The PDK used here is ASAP7 with modified .lib files: the timing, capacitance and power values were changed, while the .lef, .gds and wire RC files are unchanged. All results below are for the modified .lib, and differ from what the original PDK gives.

--- config.mk ---
export PLATFORM = asap7
export DESIGN_NAME = wbu_csr_master
export DESIGN_NICKNAME = d
export VERILOG_FILES = /design/src/rtl/wbu_csr_master.sv
export SDC_FILE = /design/constraint.sdc
export NUM_CORES = 1
export LEC_CHECK = 0
export ABC_AREA = 1
export BC_NLDM_LIB_FILES = /design/modified/asap7sc7p5t_AO_RVT_FF_nldm_211120.lib /design/modified/asap7sc7p5t_INVBUF_RVT_FF_nldm_220122.lib /design/modified/asap7sc7p5t_OA_RVT_FF_nldm_211120.lib /design/modified/asap7sc7p5t_SIMPLE_RVT_FF_nldm_211120.lib /design/modified/asap7sc7p5t_SEQ_RVT_FF_nldm_220123.lib
export CAP_MARGIN = 30
export CORE_MARGIN = 1.5
export CORE_UTILIZATION = 45
export CORNER = BC
export DETAILED_ROUTE_END_ITERATION = 16
export DONT_BUFFER_PORTS = 1
export PLACE_DENSITY_LB_ADDON = 0.05
export SYNTH_ARGS = -nofsm -noshare
export SYNTH_HDL_FRONTEND = slang
export SYNTH_SLANG_ARGS = --single-unit
--- constraint.sdc ---
# times in ps, capacitances in fF
create_clock -name clk -period 210 [get_ports clk]
set_input_delay 42 -clock clk [delete_from_list [all_inputs] [get_ports clk]]
set_output_delay 42 -clock clk [all_outputs]
set_load 1 [all_outputs]
--- src/rtl/wbu_csr_master.sv ---
// Write-back sequencer: accepts one retired instruction and runs the CSR request/write phase for SYSTEM ops.
// It then commits the rd write and the next PC to the IFU.
module wbu_csr_master #(
  parameter logic [31:0] RESET_PC   = 32'h0,
  parameter logic [11:0] MTVEC_ADDR = 12'h305
) (
  input  logic        clk,
  input  logic        rst,
  input  logic        lsu_wbu_valid,
  output logic        lsu_wbu_ready,
  input  logic [31:0] lsu_to_wbu_inst,
  input  logic [31:0] lsu_pc,
  input  logic [31:0] lsu_dnpc,
  input  logic [31:0] lsu_rs1_data,
  input  logic [31:0] lsu_result,
  output logic [11:0] csr_addr,
  input  logic [31:0] csr_rdata,
  output logic        wbu_csr_valid,
  input  logic        wbu_csr_ready,
  output logic [31:0] csr_wdata,
  output logic [31:0] lsu_to_csr_inst,
  output logic [31:0] csr_pc,
  input  logic [31:0] mtvec,
  input  logic [31:0] mepc,
  output logic        rf_wen,
  output logic [4:0]  rf_waddr,
  output logic [31:0] rf_wdata,
  output logic        wbu_ifu_valid,
  input  logic        wbu_ifu_ready,
  output logic [31:0] next_pc
);

  typedef enum logic [1:0] {
    IDLE     = 2'd0,
    CSR_REQ  = 2'd1,
    CSR_WAIT = 2'd2,
    COMMIT   = 2'd3
  } state_t;

  state_t      state_q, state_d;
  logic [31:0] inst_q, inst_d;
  logic [31:0] pc_q, pc_d;
  logic [31:0] dnpc_q, dnpc_d;
  logic [31:0] rs1_q, rs1_d;
  logic [31:0] result_q, result_d;
  logic [31:0] old_csr_q, old_csr_d;

  function automatic logic csr_class_f(input logic [31:0] i);
    logic sys;
    sys = (i[6:0] == 7'b1110011);
    return sys && ((i[14:12] == 3'b000 && (i[31:20] == 12'h000 || i[31:20] == 12'h302)) ||
                   i[14:12] == 3'b001 || i[14:12] == 3'b010);
  endfunction

  logic is_sys_s, is_ecall_s, is_mret_s, is_csrrw_s, is_csrrs_s, rd_we_s;
  logic unused_param_s;

  assign is_sys_s   = (inst_q[6:0] == 7'b1110011);
  assign is_ecall_s = is_sys_s && (inst_q[14:12] == 3'b000) && (inst_q[31:20] == 12'h000);
  assign is_mret_s  = is_sys_s && (inst_q[14:12] == 3'b000) && (inst_q[31:20] == 12'h302);
  assign is_csrrw_s = is_sys_s && (inst_q[14:12] == 3'b001);
  assign is_csrrs_s = is_sys_s && (inst_q[14:12] == 3'b010);
  assign rd_we_s    = !((inst_q[6:0] == 7'b0100011) || (inst_q[6:0] == 7'b1100011) ||
                        is_ecall_s || is_mret_s) && (inst_q[11:7] != 5'd0);
  assign unused_param_s = ^MTVEC_ADDR;

  assign csr_addr        = inst_q[31:20];
  assign lsu_to_csr_inst = inst_q;
  assign csr_pc          = pc_q;
  assign rf_waddr        = inst_q[11:7];
  assign rf_wdata        = (is_csrrw_s || is_csrrs_s) ? old_csr_q : result_q;

  always_ff @(posedge clk or posedge rst) begin
    if (rst) begin
      state_q   <= IDLE;
      inst_q    <= 32'h0;
      pc_q      <= 32'h0;
      dnpc_q    <= 32'h0;
      rs1_q     <= 32'h0;
      result_q  <= 32'h0;
      old_csr_q <= 32'h0;
    end else begin
      state_q   <= state_d;
      inst_q    <= inst_d;
      pc_q      <= pc_d;
      dnpc_q    <= dnpc_d;
      rs1_q     <= rs1_d;
      result_q  <= result_d;
      old_csr_q <= old_csr_d;
    end
  end

  // Old CSR value is captured on the request handshake, before the CSR unit's write phase.
  always_comb begin
    state_d   = state_q;
    inst_d    = inst_q;
    pc_d      = pc_q;
    dnpc_d    = dnpc_q;
    rs1_d     = rs1_q;
    result_d  = result_q;
    old_csr_d = old_csr_q;
    case (state_q)
      IDLE: begin
        if (lsu_wbu_valid) begin
          inst_d   = lsu_to_wbu_inst;
          pc_d     = lsu_pc;
          dnpc_d   = lsu_dnpc;
          rs1_d    = lsu_rs1_data;
          result_d = lsu_result;
          state_d  = csr_class_f(lsu_to_wbu_inst) ? CSR_REQ : COMMIT;
        end
      end
      CSR_REQ: begin
        if (wbu_csr_ready) begin
          old_csr_d = csr_rdata;
          state_d   = CSR_WAIT;
        end
      end
      CSR_WAIT: state_d = COMMIT;
      COMMIT: begin
        if (wbu_ifu_ready) begin
          state_d = IDLE;
        end
      end
      default: state_d = IDLE;
    endcase
  end

  always_comb begin
    lsu_wbu_ready = 1'b0;
    wbu_csr_valid = 1'b0;
    wbu_ifu_valid = 1'b0;
    rf_wen        = 1'b0;
    csr_wdata     = 32'h0;
    next_pc       = RESET_PC;
    case (state_q)
      IDLE: lsu_wbu_ready = 1'b1;
      CSR_REQ: begin
        wbu_csr_valid = 1'b1;
        if (is_csrrw_s) begin
          csr_wdata = rs1_q;
        end else if (is_csrrs_s) begin
          csr_wdata = csr_rdata | rs1_q;
        end else if (is_ecall_s) begin
          csr_wdata = pc_q;
        end else begin
          csr_wdata = 32'h0;
        end
      end
      CSR_WAIT: wbu_csr_valid = 1'b0;
      COMMIT: begin
        wbu_ifu_valid = 1'b1;
        if (is_ecall_s) begin
          next_pc = mtvec;
        end else if (is_mret_s) begin
          next_pc = mepc;
        end else begin
          next_pc = dnpc_q;
        end
        rf_wen = wbu_ifu_ready && rd_we_s;
      end
      default: lsu_wbu_ready = 1'b0;
    endcase
  end

endmodule
--- asap7_excerpts/config.mk ---
# Excerpt of asap7/config.mk
# A value set with ?= is a default, which the design's own settings replace.
export DONT_USE_CELLS          = *x1p*_ASAP7* *xp*_ASAP7*
export DONT_USE_CELLS          += SDF* ICG*
export PLACE_DENSITY ?= 0.60
export MIN_ROUTING_LAYER       ?= M2
export MIN_CLK_ROUTING_LAYER   ?= M4
export MAX_ROUTING_LAYER       ?= M7
--- asap7_excerpts/tech.lef ---
# Excerpt of asap7/lef/asap7_tech_1x_201209.lef
LAYER M2
  TYPE ROUTING ;
  DIRECTION HORIZONTAL ;
  WIDTH 0.018 ;
  PITCH 0.045 0.036 ;
END M2
LAYER M3
  TYPE ROUTING ;
  DIRECTION VERTICAL ;
  PITCH 0.036 ;
  WIDTH 0.018 ;
END M3
LAYER M4
  TYPE ROUTING ;
  DIRECTION HORIZONTAL ;
  PITCH 0.048 ;
  WIDTH 0.024 ;
END M4
LAYER M5
  TYPE ROUTING ;
  DIRECTION VERTICAL ;
  PITCH 0.048 ;
  WIDTH 0.024 ;
END M5
LAYER M6
  TYPE ROUTING ;
  DIRECTION HORIZONTAL ;
  PITCH 0.064 ;
  WIDTH 0.032 ;
END M6
LAYER M7
  TYPE ROUTING ;
  DIRECTION VERTICAL ;
  PITCH 0.064 ;
  WIDTH 0.032 ;
  TYPE ROUTING ;
  DIRECTION VERTICAL ;
END M7
# Excerpt of asap7/lef/asap7sc7p5t_28_R_1x_220121a.lef
SITE asap7sc7p5t
  CLASS CORE ;
  SIZE 0.054 BY 0.270 ;
END asap7sc7p5t
--- asap7_excerpts/setRC.tcl ---
# Excerpt of asap7/setRC.tcl
# kohm/um and fF/um, for estimates until the routed wires are extracted.
set_layer_rc -layer M2 -resistance 4.62311E-02 -capacitance 1.84542E-01
set_layer_rc -layer M3 -resistance 3.63251E-02 -capacitance 1.53955E-01
set_layer_rc -layer M4 -resistance 2.03083E-02 -capacitance 1.89434E-01
set_layer_rc -layer M5 -resistance 1.93005E-02 -capacitance 1.71593E-01
set_layer_rc -layer M6 -resistance 1.18619E-02 -capacitance 1.76146E-01
set_layer_rc -layer M7 -resistance 1.25311E-02 -capacitance 1.47030E-01
set_wire_rc -signal -resistance 3.23151E-02 -capacitance 1.73323E-01
set_wire_rc -clock -resistance 5.13971E-02 -capacitance 1.44549E-01
--- asap7_excerpts/modified/cells.lib ---
/* modified .lib: these are not the original PDK's values */
/* Excerpt of the modified library that the flow read. Cells: for some kinds of gate, the type with
   the most total area after synthesis of the first run. Some cells of the worst setup path after
   synthesis of the first run are included. Some of that path's arcs have their delay table, with
   only the index points near the path's slews and loads. Of an arc's conditions, only those that
   set its delay on the path are kept. The other tables are samples, cut to their first index
   points. Units and nominal conditions, the same in each file, are given once. Other cells,
   attributes and tables are omitted. */
/* /design/modified/asap7sc7p5t_AO_RVT_FF_nldm_211120.lib (modified) */
library (asap7sc7p5t_AO_RVT_FF_nldm_211120) {
  delay_model : table_lookup;
  capacitive_load_unit (1,ff);
  leakage_power_unit : "1pW";
  time_unit : "1ps";
  voltage_unit : "1V";
  input_threshold_pct_fall : 50;
  input_threshold_pct_rise : 50;
  nom_voltage : 0.77;
  output_threshold_pct_fall : 50;
  output_threshold_pct_rise : 50;
  slew_lower_threshold_pct_fall : 10;
  slew_lower_threshold_pct_rise : 10;
  slew_upper_threshold_pct_fall : 90;
  slew_upper_threshold_pct_rise : 90;
  lu_table_template (delay_template_7x7_x1) {
    variable_1 : input_net_transition;
    variable_2 : total_output_net_capacitance;
  }
  power_lut_template (power_template_7x7_x1) {
    variable_1 : input_transition_time;
    variable_2 : total_output_net_capacitance;
  }
  cell (AO21x1_ASAP7_75t_R) {
    area : 0.08748;
    leakage_power () {
      value : 60.6912;
    }
    pin (Y) {
      direction : output;
      function : "(A1 * A2) + (B)";
      internal_power () {
        related_pin : "B";
        when : "(!A1 * !A2)";
        rise_power (power_template_7x7_x1) {
          index_1 ("5, 10");
          index_2 ("0.72, 1.44");
          values ( \
            "0.0884397, 0.0926003", \
            "0.0841932, 0.0876168" \
          );
        }
      }
    }
    pin (A1) {
      direction : input;
      capacitance : 0.73781;
      rise_capacitance : 0.73781;
      fall_capacitance : 0.7278;
    }
    pin (A2) {
      direction : input;
      capacitance : 0.754666;
      rise_capacitance : 0.754666;
      fall_capacitance : 0.754461;
    }
    pin (B) {
      direction : input;
      capacitance : 0.755011;
      rise_capacitance : 0.745913;
      fall_capacitance : 0.755011;
    }
  }
  cell (AO21x2_ASAP7_75t_R) {
    area : 0.10206;
    pin (Y) {
      direction : output;
      function : "(A1 * A2) + (B)";
      timing () {
        related_pin : "B";
        timing_sense : positive_unate;
        timing_type : combinational;
        when : "(!A1 * A2)";
        cell_fall (delay_template_7x7_x1) {
          index_1 ("5, 10, 20");
          index_2 ("5.76, 11.52");
          values ( \
            "19.0892, 24.6589", \
            "19.961, 25.5392", \
            "21.6728, 27.2098" \
          );
        }
      }
    }
    pin (A1) {
      direction : input;
      capacitance : 0.737366;
      rise_capacitance : 0.737366;
      fall_capacitance : 0.729359;
    }
    pin (A2) {
      direction : input;
      capacitance : 0.756314;
      rise_capacitance : 0.756224;
      fall_capacitance : 0.756314;
    }
    pin (B) {
      direction : input;
      capacitance : 0.756615;
      rise_capacitance : 0.748053;
      fall_capacitance : 0.756615;
    }
  }
}
/* /design/modified/asap7sc7p5t_INVBUF_RVT_FF_nldm_220122.lib (modified) */
library (asap7sc7p5t_INVBUF_RVT_FF_nldm_211120) {
  lu_table_template (delay_template_7x7_x1) {
    variable_1 : input_net_transition;
    variable_2 : total_output_net_capacitance;
  }
  cell (BUFx2_ASAP7_75t_R) {
    area : 0.0729;
    leakage_power () {
      value : 110.463;
    }
    pin (Y) {
      direction : output;
      function : "A";
    }
    pin (A) {
      direction : input;
      capacitance : 0.565501;
      rise_capacitance : 0.565501;
      fall_capacitance : 0.565172;
    }
  }
  cell (BUFx4f_ASAP7_75t_R) {
    area : 0.11664;
    pin (Y) {
      direction : output;
      function : "A";
      timing () {
        related_pin : "A";
        timing_sense : positive_unate;
        timing_type : combinational;
        cell_fall (delay_template_7x7_x1) {
          index_1 ("5, 10, 20");
          index_2 ("2.88, 5.76");
          values ( \
            "10.8962, 12.7553", \
            "12.3295, 14.1931", \
            "14.9309, 16.7572" \
          );
        }
      }
    }
    pin (A) {
      direction : input;
      capacitance : 1.06815;
      rise_capacitance : 1.06815;
      fall_capacitance : 1.0676;
    }
  }
  cell (INVx1_ASAP7_75t_R) {
    area : 0.04374;
    leakage_power () {
      value : 40.1179;
    }
    pin (Y) {
      direction : output;
      function : "!A";
      timing () {
        related_pin : "A";
        timing_sense : negative_unate;
        timing_type : combinational;
        cell_rise (delay_template_7x7_x1) {
          index_1 ("5, 10, 20");
          index_2 ("0.72, 1.44");
          values ( \
            "3.14032, 4.33438", \
            "4.03397, 5.35117", \
            "5.29867, 7.04831" \
          );
        }
      }
    }
    pin (A) {
      direction : input;
      capacitance : 0.806785;
      rise_capacitance : 0.80674;
      fall_capacitance : 0.806785;
    }
  }
}
/* /design/modified/asap7sc7p5t_SIMPLE_RVT_FF_nldm_211120.lib (modified) */
library (asap7sc7p5t_SIMPLE_RVT_FF_nldm_250407) {
  lu_table_template (delay_template_7x7) {
    variable_1 : input_net_transition;
    variable_2 : total_output_net_capacitance;
  }
  power_lut_template (power_template_7x7) {
    variable_1 : input_transition_time;
    variable_2 : total_output_net_capacitance;
  }
  cell (AND3x1_ASAP7_75t_R) {
    area : 0.08748;
    cell_leakage_power : 55.4548;
    leakage_power () {
      value : 55.4548;
    }
    pin (Y) {
      direction : output;
      function : "(A * B * C)";
    }
    pin (A) {
      direction : input;
      capacitance : 0.705588;
      rise_capacitance : 0.704616;
      fall_capacitance : 0.705588;
    }
    pin (B) {
      direction : input;
      capacitance : 0.661443;
      rise_capacitance : 0.661443;
      fall_capacitance : 0.649378;
    }
    pin (C) {
      direction : input;
      capacitance : 0.69705;
      rise_capacitance : 0.69705;
      fall_capacitance : 0.684156;
    }
  }
  cell (AND3x4_ASAP7_75t_R) {
    area : 0.20412;
    pin (Y) {
      direction : output;
      function : "(A * B * C)";
      timing () {
        related_pin : "C";
        timing_sense : positive_unate;
        timing_type : combinational;
        cell_fall (delay_template_7x7) {
          index_1 ("20, 40");
          index_2 ("2.88, 5.76, 11.52");
          values ( \
            "14.114, 15.5352, 17.8667", \
            "17.7038, 19.1444, 21.496" \
          );
        }
      }
    }
    pin (A) {
      direction : input;
      capacitance : 1.17208;
      rise_capacitance : 1.16989;
      fall_capacitance : 1.17208;
    }
    pin (B) {
      direction : input;
      capacitance : 1.12397;
      rise_capacitance : 1.12397;
      fall_capacitance : 1.0891;
    }
    pin (C) {
      direction : input;
      capacitance : 1.16229;
      rise_capacitance : 1.16229;
      fall_capacitance : 1.12622;
    }
  }
  cell (NAND2x1_ASAP7_75t_R) {
    area : 0.08748;
    cell_leakage_power : 76.6739;
    leakage_power () {
      value : 76.6739;
    }
    pin (Y) {
      direction : output;
      function : "(!A) + (!B)";
      timing () {
        related_pin : "A";
        timing_sense : negative_unate;
        timing_type : combinational;
        cell_rise (delay_template_7x7) {
          index_1 ("5, 10, 20");
          index_2 ("0.72, 1.44, 2.88");
          values ( \
            "6.51415, 8.19605, 11.4654", \
            "7.89094, 9.58289, 12.8745", \
            "10.3272, 12.3404, 15.7618" \
          );
        }
      }
    }
    pin (A) {
      direction : input;
      capacitance : 1.29478;
      rise_capacitance : 1.29478;
      fall_capacitance : 1.25437;
    }
    pin (B) {
      direction : input;
      capacitance : 1.29666;
      rise_capacitance : 1.29473;
      fall_capacitance : 1.29666;
    }
  }
  cell (NOR2x1_ASAP7_75t_R) {
    area : 0.08748;
    cell_leakage_power : 39.4507;
    leakage_power () {
      value : 39.4507;
    }
    pin (Y) {
      direction : output;
      function : "(!A * !B)";
      internal_power () {
        related_pin : "B";
        rise_power (power_template_7x7) {
          index_1 ("5, 10");
          index_2 ("0.72, 1.44, 2.88");
          values ( \
            "0.489533, 0.500846, 0.509945", \
            "0.476955, 0.486336, 0.4987" \
          );
        }
      }
    }
    pin (A) {
      direction : input;
      capacitance : 1.04586;
      rise_capacitance : 1.01064;
      fall_capacitance : 1.04586;
    }
    pin (B) {
      direction : input;
      capacitance : 1.06002;
      rise_capacitance : 1.06002;
      fall_capacitance : 1.05814;
    }
  }
  cell (NOR2x2_ASAP7_75t_R) {
    area : 0.1458;
    pin (Y) {
      direction : output;
      function : "(!A * !B)";
      timing () {
        related_pin : "A";
        timing_sense : negative_unate;
        timing_type : combinational;
        cell_rise (delay_template_7x7) {
          index_1 ("10, 20, 40");
          index_2 ("1.44, 2.88");
          values ( \
            "5.14016, 6.41715", \
            "6.13336, 7.66086", \
            "7.4663, 9.34406" \
          );
        }
      }
    }
    pin (A) {
      direction : input;
      capacitance : 2.02398;
      rise_capacitance : 1.95723;
      fall_capacitance : 2.02398;
    }
    pin (B) {
      direction : input;
      capacitance : 2.13752;
      rise_capacitance : 2.13752;
      fall_capacitance : 2.13347;
    }
  }
  cell (OR4x1_ASAP7_75t_R) {
    area : 0.10206;
    cell_leakage_power : 71.7046;
    leakage_power () {
      value : 71.7046;
    }
    pin (Y) {
      direction : output;
      function : "(A) + (B) + (C) + (D)";
      timing () {
        related_pin : "A";
        timing_sense : positive_unate;
        timing_type : combinational;
        cell_rise (delay_template_7x7) {
          index_1 ("5, 10, 20");
          index_2 ("0.72, 1.44, 2.88");
          values ( \
            "5.73939, 6.92442, 9.14685", \
            "6.55945, 7.7459, 9.97483", \
            "7.68987, 8.89998, 11.1479" \
          );
        }
      }
    }
    pin (A) {
      direction : input;
      capacitance : 0.755469;
      rise_capacitance : 0.755469;
      fall_capacitance : 0.753687;
    }
    pin (B) {
      direction : input;
      capacitance : 0.705692;
      rise_capacitance : 0.692466;
      fall_capacitance : 0.705692;
    }
    pin (C) {
      direction : input;
      capacitance : 0.704184;
      rise_capacitance : 0.689616;
      fall_capacitance : 0.704184;
    }
    pin (D) {
      direction : input;
      capacitance : 0.725009;
      rise_capacitance : 0.709171;
      fall_capacitance : 0.725009;
    }
  }
  cell (TIEHIx1_ASAP7_75t_R) {
    area : 0.04374;
    cell_leakage_power : 0.56215;
    leakage_power () {
      value : 0.56215;
    }
    pin (H) {
      direction : output;
      function : "1";
    }
  }
}
/* /design/modified/asap7sc7p5t_SEQ_RVT_FF_nldm_220123.lib (modified) */
library (asap7sc7p5t_SEQ_RVT_FF_nldm_220123) {
  lu_table_template (delay_template_7x7) {
    variable_1 : input_net_transition;
    variable_2 : total_output_net_capacitance;
  }
  power_lut_template (passive_power_template_7x1) {
    variable_1 : input_transition_time;
  }
  cell (DFFASRHQNx1_ASAP7_75t_R) {
    area : 0.37908;
    leakage_power () {
      value : 209.738;
    }
    pin (QN) {
      direction : output;
      function : "IQN";
      timing () {
        related_pin : "CLK";
        timing_sense : non_unate;
        timing_type : rising_edge;
        cell_fall (delay_template_7x7) {
          index_1 ("5, 10");
          index_2 ("1.44, 2.88, 5.76");
          values ( \
            "42.4627, 49.0944, 59.2094", \
            "44.0768, 50.7092, 60.8211" \
          );
        }
      }
    }
    pin (CLK) {
      direction : input;
      capacitance : 0.447805;
      rise_capacitance : 0.447805;
      fall_capacitance : 0.447633;
      internal_power () {
        when : "(!D * !RESETN * !SETN * !QN)";
        rise_power (passive_power_template_7x1) {
          index_1 ("5, 10");
          values ( \
            "0.19401, 0.191203" \
          );
        }
      }
    }
    pin (D) {
      direction : input;
      capacitance : 0.554852;
      rise_capacitance : 0.554852;
      fall_capacitance : 0.552255;
    }
    pin (RESETN) {
      direction : input;
      capacitance : 0.714589;
      rise_capacitance : 0.714589;
      fall_capacitance : 0.71227;
    }
    pin (SETN) {
      direction : input;
      capacitance : 1.03637;
      rise_capacitance : 1.03428;
      fall_capacitance : 1.03637;
    }
    ff (IQN,IQNN) {
      clear : "!SETN";
      clocked_on : "CLK";
      next_state : "!D";
      preset : "!RESETN";
    }
  }
}
# results with the modified .lib
---- The excerpt's cells in the synthesized netlist of the first run ----
instances and area
  cell type                      count  area of all instances (um^2)
  DFFASRHQNx1                    194    73.542
  NOR2x1                         308    26.944
  AO21x1                         192    16.796
  INVx1                          330    14.434
  AND3x1                         112    9.798
  NOR2x2                         62     9.040
  BUFx2                          69     5.030
  BUFx4f                         5      0.583
  AND3x4                         1      0.204
  OR4x1                          2      0.204
  NAND2x1                        2      0.175
  AO21x2                         1      0.102
  TIEHIx1                        1      0.044
  types not in the excerpt (14)  273    32.922
  all cells                      1552   189.817

---- Worst setup path after synthesis of the first run, arc by arc ----
OpenSTA, ideal clock, no wires.
start of the path
  kind .................................... reg-to-output
  clock arrival at the launching flip-flop .. 0.0 ps
arc by arc
  cell type    arc        transitions   input transition (ps)  output load (fF)  arc delay (ps)
  DFFASRHQNx1  CLK -> QN  rise -> fall  0.0                    4.35              52.6
  AND3x4       C -> Y     fall -> fall  35.5                   2.71              16.8
  AND3x1       C -> Y     fall -> fall  5.1                    1.07              6.9
  BUFx4f       A -> Y     fall -> fall  4.3                    4.91              12.0
  AO21x2       B -> Y     fall -> fall  8.0                    9.73              23.5
  BUFx12f      A -> Y     fall -> fall  21.4                   20.24             18.0
  NOR2x2       A -> Y     fall -> rise  11.9                   1.96              5.8
  NOR2x2       A -> Y     rise -> fall  6.4                    1.00              4.4
end of the path
  data arrival time ....................... 140.0 ps
  required time ........................... 168.0 ps
  setup slack ............................. 28.0 ps

# results with the modified .lib
==> impl_metrics.py, run 1 <==
metrics = {
    "finish": {
        "stdcell_area_um2": 253.4,
        "num-fill-cells": 2290,
        "area_growth_pct": 33.50,
        "fin_cells": 2396,
        "final_cell_mix": "470 x BUFx2, 329 x INVx1, 276 x NOR2x1",
        "final_common_cell": "BUFx2",
        "nets": 2495,
        "post-route-util_pct": 60.98,
        "drive_gt1_share_pct": 34.06,
        "antenna_cells": 0,
    },
    "worst_hold_path": {
        "hp-class": "in -> reg",
        "min_path_cells": 3,
    },
    "sta": {
        "rsz0062_at_grt": "yes",
        "layout_setup_ws_ps": -35.75,
        "clock.fmax_mhz": 4069,
        "timing.final.max_slew_violations": 0,
        "finalClockSkew_ps": 4.464,
        "worst-slew-pin-transition_ps": 72.33,
        "hold_viol": 0,
        "period_share_pct": 117.0,
        "final.setup.tns_ps": -3135,
        "holdWs_ps": 2.896,
        "relSlewSlack_pct": 77.40,
        "final-setup-viol-count": 97,
        "min_period_ps": 245.8,
    },
    "floorplan": {
        "die_h_um": 23.54,
        "rows": 75,
        "dieWidth_um": 23.54,
        "ioPinCount": 442,
        "start_util_pct": 45.68,
        "core-area_um2": 415.5,
        "die_area_um2": 554.0,
    },
    "setup_path": {
        "cp-end-kind": "output pin",
        "reg2regPathDepth": 7,
        "arrival_ps": 204,
        "worst-setup-path-type": "reg -> out",
        "crit_path_start_kind": "flip-flop",
        "cp_max_fo": 11,
        "required_ps": 168,
    },
    "yosys": {
        "synth_area_per_cell_um2": 0.1223,
        "synth_xor_area_share_pct": 0,
        "synthCells": 1552,
        "synth_fa_ha_area_share_pct": 0,
        "ys.flop_type": "DFFASRHQNx1",
        "netlist_area_um2": 189.8,
        "synth-seq-cells": 194,
        "yosysWarnings": 1,
        "yosysSeqAreaShare_pct": 38.74,
        "yosys.area_share.simple_pct": 32.78,
        "synth_comb_area_leader": "simple AND/OR/NAND/NOR gates",
        "synth-compound-area-share_pct": 15.00,
        "synth.distinct_cells": 27,
        "synthArstFlopShare_pct": 100.0,
    },
    "grt": {
        "first_global_vias": 13980,
        "grt_max_degree": 52,
        "grt-ovfl-total": 0,
        "track_usage_pct": 12.23,
        "grt_pass1_wl_um": 8480,
    },
    "clock_network": {
        "clk_latency_ps": 54,
        "cts_sinks": 194,
        "cts_htree_levels": 4,
        "root_buffer": "BUFx4",
        "cts_tree": "built",
        "numCtsBuffers": 17,
        "clock_path_buffers": 2,
        "worst_setup_hold_path_clk_slew_ps": 15,
    },
    "placement": {
        "dp_hpwl_um": 4162,
        "globalplace.congestion": 0.5669,
        "numPortBuffers": 0,
        "place_inst": 1838,
        "placed_cell_area_um2": 199.9,
        "dp_worst_setup_slack_ps": 14.19,
    },
    "detailed_routing": {
        "viasPerCell": 6.671,
        "avgRoutedWirePerCell_um": 2.482,
        "drc": 0,
        "drt_iter0_drc": 399,
        "drt-pass1-iter-count": 4,
        "ant_nets": 0,
        "dr_total_vias": 15980,
        "routed_wl_um": 5947,
    },
    "outcome": {
        "violations": "negative setup slack",
        "run_status": "finished with violations",
    },
    "pwr": {
        "comb_power_share_pct": 60.4,
        "switchingPower_mw": 3.678,
        "p_leak_nw": 139.9,
        "power_density_nw_per_um2": 28850,
        "power_mw": 7.311,
        "swShare_pct": 50.31,
        "ir_drop_uv": 7906,
        "power.clock.fraction_pct": 12.7,
        "intPower_mw": 3.632,
        "p_seq_share_pct": 26.9,
    },
    "run": {
        "maxCapViolations": 0,
    },
}
[critical path: stages, from the launching register on]
cell         delay [ps]
DFFASRHQNx1          49
INVx2                 8
AND3x4               14
AND2x4               10
INVx5                 4
NOR2x2               13
BUFx6f               15
NOR2x2                6
AOI21x1               7
INVx1                 5
[repair_timing]
item                                   CTS  global route
gates cloned                            18            11
pin swaps                               27            35
resized for setup                       74            77
setup endpoints to repair               98            98
hold buffers                           384            81
setup buffers                           25             8
endpoints found under the hold margin  216            68
[cell usage after synthesis (15+ instances only)]
master	instances	area share (%)
AO21x1	192	8.8
BUFx2	69	2.6
DFFASRHQNx1	194	39
NOR3x1	66	5.6
NOR2x2	62	4.8
AND2x2	15	0.69
BUFx3	39	1.8
AND3x1	112	5.2
NOR2x1	308	14
AOI21x1	98	6.0
AND4x1	35	1.9
INVx1	330	7.6
[cell families (layout without fill, tap and decap cells)]
logic type,count (synthesis),after routing
AO/OA/AOI/OAI,292,292
other,1,194
AND/OR/NAND/NOR,607,610
buffers and inverters,458,956
flip-flops,194,194
[routing by layer]
layer  wire [um]  GRT usage (%)
M7             0              0
M6             0              0
M3          2676          22.69
M5           346          4.569
M4           802          5.546
M2          2122          27.68
[final cells by class]
| cell class | count | area [um2] | area share [%] |
|---|---|---|---|
| multi-input cells | 902 | 95.48 | 37.68 |
| clock inverters | 5 | 0.3499 | 0.1381 |
| clock buffers | 26 | 4.972 | 1.962 |
| well taps | 150 | 4.374 | 1.726 |
| flip-flops and latches | 194 | 73.54 | 29.02 |
| inverters | 335 | 14.78 | 5.834 |
| tie cells | 194 | 8.486 | 3.349 |
| repair buffers | 590 | 51.41 | 20.29 |
[registers in the layout (all words and copies together) (netlist names)]
register,flops
dnpc_q,32
lsu_to_csr_inst,32
rs1_q,32
state_q,2
csr_pc,32
old_csr_q,32
result_q,32
[worst paths after layout]
path	startpoint	end	slack [ps]
worst max register to register	state_q[0]	csr_pc[24]	2
worst min register to register	old_csr_q[1]	old_csr_q[1]	46
worst min-delay path	lsu_rs1_data[25]	rs1_q[25]	3
min in group asynchronous	rst	state_q[0]	15
worst max-delay path	lsu_to_csr_inst[5]	rf_wdata[4]	-36
max in group asynchronous	rst	csr_pc[1]	164
[power groups by stage]
| stage | logic (mW) | clock network, mW | registers, mW |
|---|---|---|---|
| 2_1_floorplan | 2.96 | 0 | 1.92 |
| 3_3_place_gp | 3.33 | 0 | 1.97 |
| 3_5_place_dp | 3.35 | 0 | 1.97 |
| 4_1_cts | 4.20 | 0.935 | 1.92 |
| 5_1_grt | 4.67 | 0.972 | 2.01 |
| 6_report | 4.42 | 0.925 | 1.97 |
(Power assumes the default switching activity.)
==> inputs of run 2 (changes only) <==
==> constraint.sdc (replaced) <==
# times in ps, capacitances in fF
create_clock -name clk -period 210 [get_ports clk]
set_input_delay 21 -clock clk [delete_from_list [all_inputs] [get_ports clk]]
set_output_delay 21 -clock clk [all_outputs]
set_load 1 [all_outputs]
# results with the modified .lib
==> run 2 against run 1 <==
Net effect:
- die area did not move
- clock-buffer cell count did not move
- the run still ends with negative setup slack unresolved
- worst hold slack improved by 0.29 ps
- critical endpoint is now next_pc[3]
- first-iteration DRC count fell by 22%
- non-clock buffer count rose by 419
- power rose by 10%
- combinational power rose by 15%
- largest cell class unchanged
==> impl_metrics.py, run 2 (synthesis gave the netlist of run 1 again) <==
metrics = {
    "placement": {
        "placed_cell_area_um2": 198.4,
        "dp_worst_setup_slack_ps": 29.98,
        "numPortBuffers": 0,
        "place_inst": 1823,
        "globalplace.congestion": 0.5812,
        "dp_hpwl_um": 4130,
    },
    "detailed_routing": {
        "drc": 0,
        "viasPerCell": 6.541,
        "dr_total_vias": 18400,
        "ant_nets": 0,
        "drt-pass1-iter-count": 4,
        "drt_iter0_drc": 313,
        "avgRoutedWirePerCell_um": 2.339,
        "routed_wl_um": 6581,
    },
    "sta": {
        "period_share_pct": 110.3,
        "final.setup.tns_ps": -1404,
        "timing.final.max_slew_violations": 0,
        "hold_viol": 0,
        "holdWs_ps": 3.189,
        "min_period_ps": 231.6,
        "rsz0062_at_grt": "yes",
        "worst-slew-pin-transition_ps": 109.4,
        "clock.fmax_mhz": 4318,
        "layout_setup_ws_ps": -21.60,
        "final-setup-viol-count": 97,
        "finalClockSkew_ps": 4.247,
        "relSlewSlack_pct": 65.82,
    },
    "finish": {
        "num-fill-cells": 1945,
        "area_growth_pct": 54.28,
        "antenna_cells": 0,
        "nets": 2911,
        "post-route-util_pct": 70.48,
        "stdcell_area_um2": 292.9,
        "drive_gt1_share_pct": 45.70,
        "final_common_cell": "BUFx2",
        "fin_cells": 2813,
        "final_cell_mix": "855 x BUFx2, 329 x INVx1, 284 x NOR2x1",
    },
    "grt": {
        "first_global_vias": 13980,
        "grt_max_degree": 53,
        "grt-ovfl-total": 0,
        "track_usage_pct": 12.22,
        "grt_pass1_wl_um": 8478,
    },
    "clock_network": {
        "cts_tree": "built",
        "clk_latency_ps": 55,
        "worst_setup_hold_path_clk_slew_ps": 12,
        "numCtsBuffers": 17,
        "cts_htree_levels": 4,
        "cts_sinks": 194,
        "clock_path_buffers": 2,
        "root_buffer": "BUFx4",
    },
    "pwr": {
        "p_leak_nw": 177.8,
        "power_density_nw_per_um2": 27580,
        "power_mw": 8.076,
        "ir_drop_uv": 8278,
    },
    "floorplan": {
        "die_h_um": 23.54,
        "dieWidth_um": 23.54,
        "rows": 75,
        "die_area_um2": 554.0,
        "core-area_um2": 415.5,
        "ioPinCount": 442,
        "start_util_pct": 45.68,
    },
    "setup_path": {
        "crit_path_start_kind": "flip-flop",
        "arrival_ps": 211,
        "required_ps": 189,
        "worst-setup-path-type": "reg -> out",
        "cp-end-kind": "output pin",
        "cp_max_fo": 8,
    },
    "outcome": {
        "violations": "negative setup slack",
        "run_status": "finished with violations",
    },
    "run": {
        "maxCapViolations": 0,
    },
    "worst_hold_path": {
        "hp-class": "in -> reg",
    },
}
==> run 2: cell count changes in the layout (fill, tap and decap cells not counted), sizes merged <==
cell / before / now
BUF: 616 / 1035
AND3: 116 / 114
INV: 340 / 341
NOR2: 371 / 370
==> run 2: report_power, final <==
group          internal [mW]  total (mW)  switching [mW]  leakage [nW]
clock                  0.509        1.02           0.511          7.31
combinational           2.20        5.09            2.88           146
sequential              1.38        1.97           0.589          24.5
==> run 2: worst max-delay path, cell delays in order (launching register included) <==
cell	delay (ps)
DFFASRHQNx1	49
BUFx3	15
AND3x1	11
AND3x4	14
BUFx12f	15
BUFx24	15
AND4x1	13
NOR2x1	5
INVx1	5
NOR2x1	6
==> run 2: routing by layer <==
| layer | routed length [um] | global-route usage (%) | share of wire, % | vias up |
|---|---|---|---|---|
| M4 | 867 | 5.685 | 13 | 323 |
| M3 | 3099 | 22.18 | 47 | 1616 |
| M5 | 379 | 4.920 | 5.8 | 2 |
| M1 | - | - | - | 6724 |
| M2 | 2234 | 27.84 | 34 | 9735 |
| M6 | 0 | 0 | 0 | 0 |
| M7 | 0 | 0 | 0 | - |
==> run 2: final cells by class <==
cell class / instances / area, um2 / area share (%)
multi-input cells: 899 / 99.45 / 33.96
flip-flops and latches: 194 / 73.54 / 25.11
clock buffers: 26 / 5.686 / 1.942
tie cells: 194 / 8.486 / 2.898
well taps: 150 / 4.374 / 1.494
clock inverters: 6 / 0.4520 / 0.1543
repair buffers: 1009 / 86.08 / 29.39
inverters: 335 / 14.78 / 5.048
==> run 2: final timing paths <==
path,depth (start not counted),start,slack (ps),endpoint
setup / recovery,9,lsu_to_csr_inst[13],-22,next_pc[3]
hold / removal,5,lsu_rs1_data[14],3,rs1_q[14]
setup reg to reg,8,state_q[0],7,result_q[12]
hold reg to reg,3,old_csr_q[26],55,old_csr_q[26]
max in group asynchronous,5,rst,150,dnpc_q[30]
min in group asynchronous,5,rst,8,result_q[31]
==> run 2: repair_timing <==
| action | CTS | global route |
|---|---|---|
| hold buffers | 386 | 467 |
| gates cloned | 21 | 7 |
| endpoints found under the hold margin | 233 | 233 |
| setup buffers | 43 | 36 |
| gates resized for setup | 164 | 68 |
| endpoints found under the setup margin | 97 | 97 |
| pin swaps | 77 | 49 |
==> inputs of run 3 (changes only) <==
==> constraint.sdc (replaced) <==
# times in ps, capacitances in fF
create_clock -name clk -period 210 [get_ports clk]
set_input_delay 10.5 -clock clk [delete_from_list [all_inputs] [get_ports clk]]
set_output_delay 10.5 -clock clk [all_outputs]
set_load 1 [all_outputs]
# results with the modified .lib
==> run 3 against run 2 <==
Net effect:
- the run ends with negative hold slack, negative setup slack unresolved
- sequential power hardly changed
- register-to-register slack got worse by 9 ps
- maximum frequency increased by 5.1%
- flip-flop and latch count stayed put
- routed wire length is 4.2% lower
- critical path depth decreased by 2
- worst hold slack worse by 30 ps
- clock-buffer cell count fell by 3
- worst setup slack better by 11 ps
- critical endpoint is now next_pc[14]
- utilization is 4.2 points lower
- first-iteration DRC count rose by 18%
- die area did not move
==> impl_metrics.py, run 3 (synthesis gave the netlist of run 1 again) <==
metrics = {
    "floorplan": {
        "ioPinCount": 442,
        "die_h_um": 23.54,
        "core-area_um2": 415.5,
        "start_util_pct": 45.68,
        "dieWidth_um": 23.54,
        "die_area_um2": 554.0,
        "rows": 75,
    },
    "setup_path": {
        "worst-setup-path-type": "reg -> out",
        "crit_path_start_kind": "flip-flop",
        "arrival_ps": 210,
        "slowest_stage": "DFFASRHQNx1",
        "critPathTopFamily": "simple AND/OR/NAND/NOR gates",
        "max_stage_delay_ps": 50,
        "crit_buf_inv": 2,
        "required_ps": 200,
        "cp_common_cell": "AND3x4",
        "cp_max_fo": 9,
        "worstPathCellList": "BUFx3 > AND3x1 > AND3x4 > AND3x4 > BUFx12f > NOR3x1 > NOR2x1",
        "cp-end-kind": "output pin",
    },
    "finish": {
        "final_common_cell": "BUFx2",
        "drive_gt1_share_pct": 42.18,
        "fin_cells": 2758,
        "final_cell_mix": "850 x BUFx2, 329 x INVx1, 289 x NOR2x1",
        "area_growth_pct": 45.20,
        "register_area_um2": 73.54,
        "nets": 2858,
        "antenna_cells": 0,
        "num-fill-cells": 2165,
        "multiInputGateArea_um2": 93.24,
    },
    "sta": {
        "rsz0062_at_grt": "yes",
        "timing.final.max_slew_violations": 0,
        "period_share_pct": 105.0,
        "worst-slew-pin-transition_ps": 112.7,
        "relSlewSlack_pct": 64.79,
        "final-setup-viol-count": 101,
        "clock.fmax_mhz": 4536,
        "finalClockSkew_ps": 6.217,
        "layout_setup_ws_ps": -10.44,
        "holdWs_ps": -26.33,
        "hold_viol": 85,
        "min_period_ps": 220.4,
    },
    "pwr": {
        "power_density_nw_per_um2": 28770,
        "p_leak_nw": 153.8,
        "ir_drop_uv": 9164,
        "power_mw": 7.930,
    },
    "detailed_routing": {
        "dr_total_vias": 17740,
        "routed_wl_um": 6307,
        "drt-pass1-iter-count": 4,
        "avgRoutedWirePerCell_um": 2.287,
        "viasPerCell": 6.433,
        "ant_nets": 0,
        "drc": 0,
        "drt_iter0_drc": 369,
    },
    "worst_hold_path": {
        "hp-class": "in -> reg",
    },
    "outcome": {
        "violations": "negative hold slack, negative setup slack",
        "run_status": "finished with violations",
    },
    "clock_network": {
        "cts_tree": "built",
        "cts_htree_levels": 4,
        "cts_sinks": 194,
        "worst_setup_hold_path_clk_slew_ps": 11,
        "root_buffer": "BUFx4",
        "clk_latency_ps": 56,
        "clock_path_buffers": 2,
        "numCtsBuffers": 17,
    },
    "placement": {
        "numPortBuffers": 0,
        "dp_hpwl_um": 4181,
        "globalplace.congestion": 0.5806,
        "place_inst": 1835,
    },
    "grt": {
        "grt_pass1_wl_um": 8306,
        "grt-ovfl-total": 0,
        "first_global_vias": 13870,
        "grt_max_degree": 50,
        "track_usage_pct": 11.97,
    },
    "run": {
        "maxCapViolations": 0,
    },
}
-- run 3: changes by cell type in the layout (fill, tap and decap cells not counted), sizes merged --
cell	before	now
BUF	1035	976
NOR2	370	372
AND3	114	115
INV	341	342
-- run 3: worst paths after layout --
check,depth (start not counted),slack [ps],end,from
setup / recovery,7,-10,next_pc[14],lsu_to_csr_inst[13]
hold / removal,3,-26,dnpc_q[0],lsu_dnpc[0]
setup reg to reg,8,-2,rs1_q[11],state_q[0]
hold reg to reg,3,54,old_csr_q[25],old_csr_q[25]
max in group asynchronous,7,160,result_q[5],rst
min in group asynchronous,6,4,csr_pc[3],rst
-- run 3: per-layer routing --
metal	vias up	track usage (%)	wire length (um)
M5	0	5.520	396
M2	9349	27.39	2170
M4	292	5.318	819
M3	1443	21.27	2920
M1	6658	-	-
M6	0	0	0
M7	-	0	0
-- run 3: repair_timing --
| item | CTS | global route |
|---|---|---|
| setup buffers | 29 | 0 |
| pin swaps | 53 | 11 |
| hold buffers | 384 | 462 |
| gates cloned | 17 | 1 |
| setup endpoints to repair | 95 | 97 |
| resized for setup | 99 | 9 |
| endpoints found under the hold margin | 342 | 263 |
-- run 3: area by class of cell --
cell class | instances | share of cell area (%)
clock buffers | 23 | 1.513
clock inverters | 7 | 0.1852
inverters | 335 | 5.364
multi-input cells | 902 | 33.83
flip-flops and latches | 194 | 26.68
well taps | 150 | 1.587
tie cells | 194 | 3.079
repair buffers | 953 | 27.76
-- run 3: report_power, final --
part	internal, mW	switching (mW)	leakage [nW]	total [mW]
Combinational	2.25	2.86	124	5.11
Clock	0.366	0.487	5.34	0.853
Sequential	1.38	0.586	24.5	1.97
Total	3.99	3.94	154	7.93
-- run 3: through the flow --
stage	area [um2]	TNS, ps	util (%)	setup slack [ps]
after floorplan	198.3	0	-	7.821
after global placement	199.2	0	47.93	33.40
after detailed placement	199.2	0	47.93	31.78
after CTS	241.4	-702.8	58.09	-9.166
after global routing	275.6	-1491	66.33	-18.92
final	275.6	-537.5	66.33	-10.44
-- run 3: tightest hold or removal path: cells and delay by family --
kind                   cells  cell delay [ps]
AO/OA/AOI/OAI              1               11
buffers and inverters      2               20
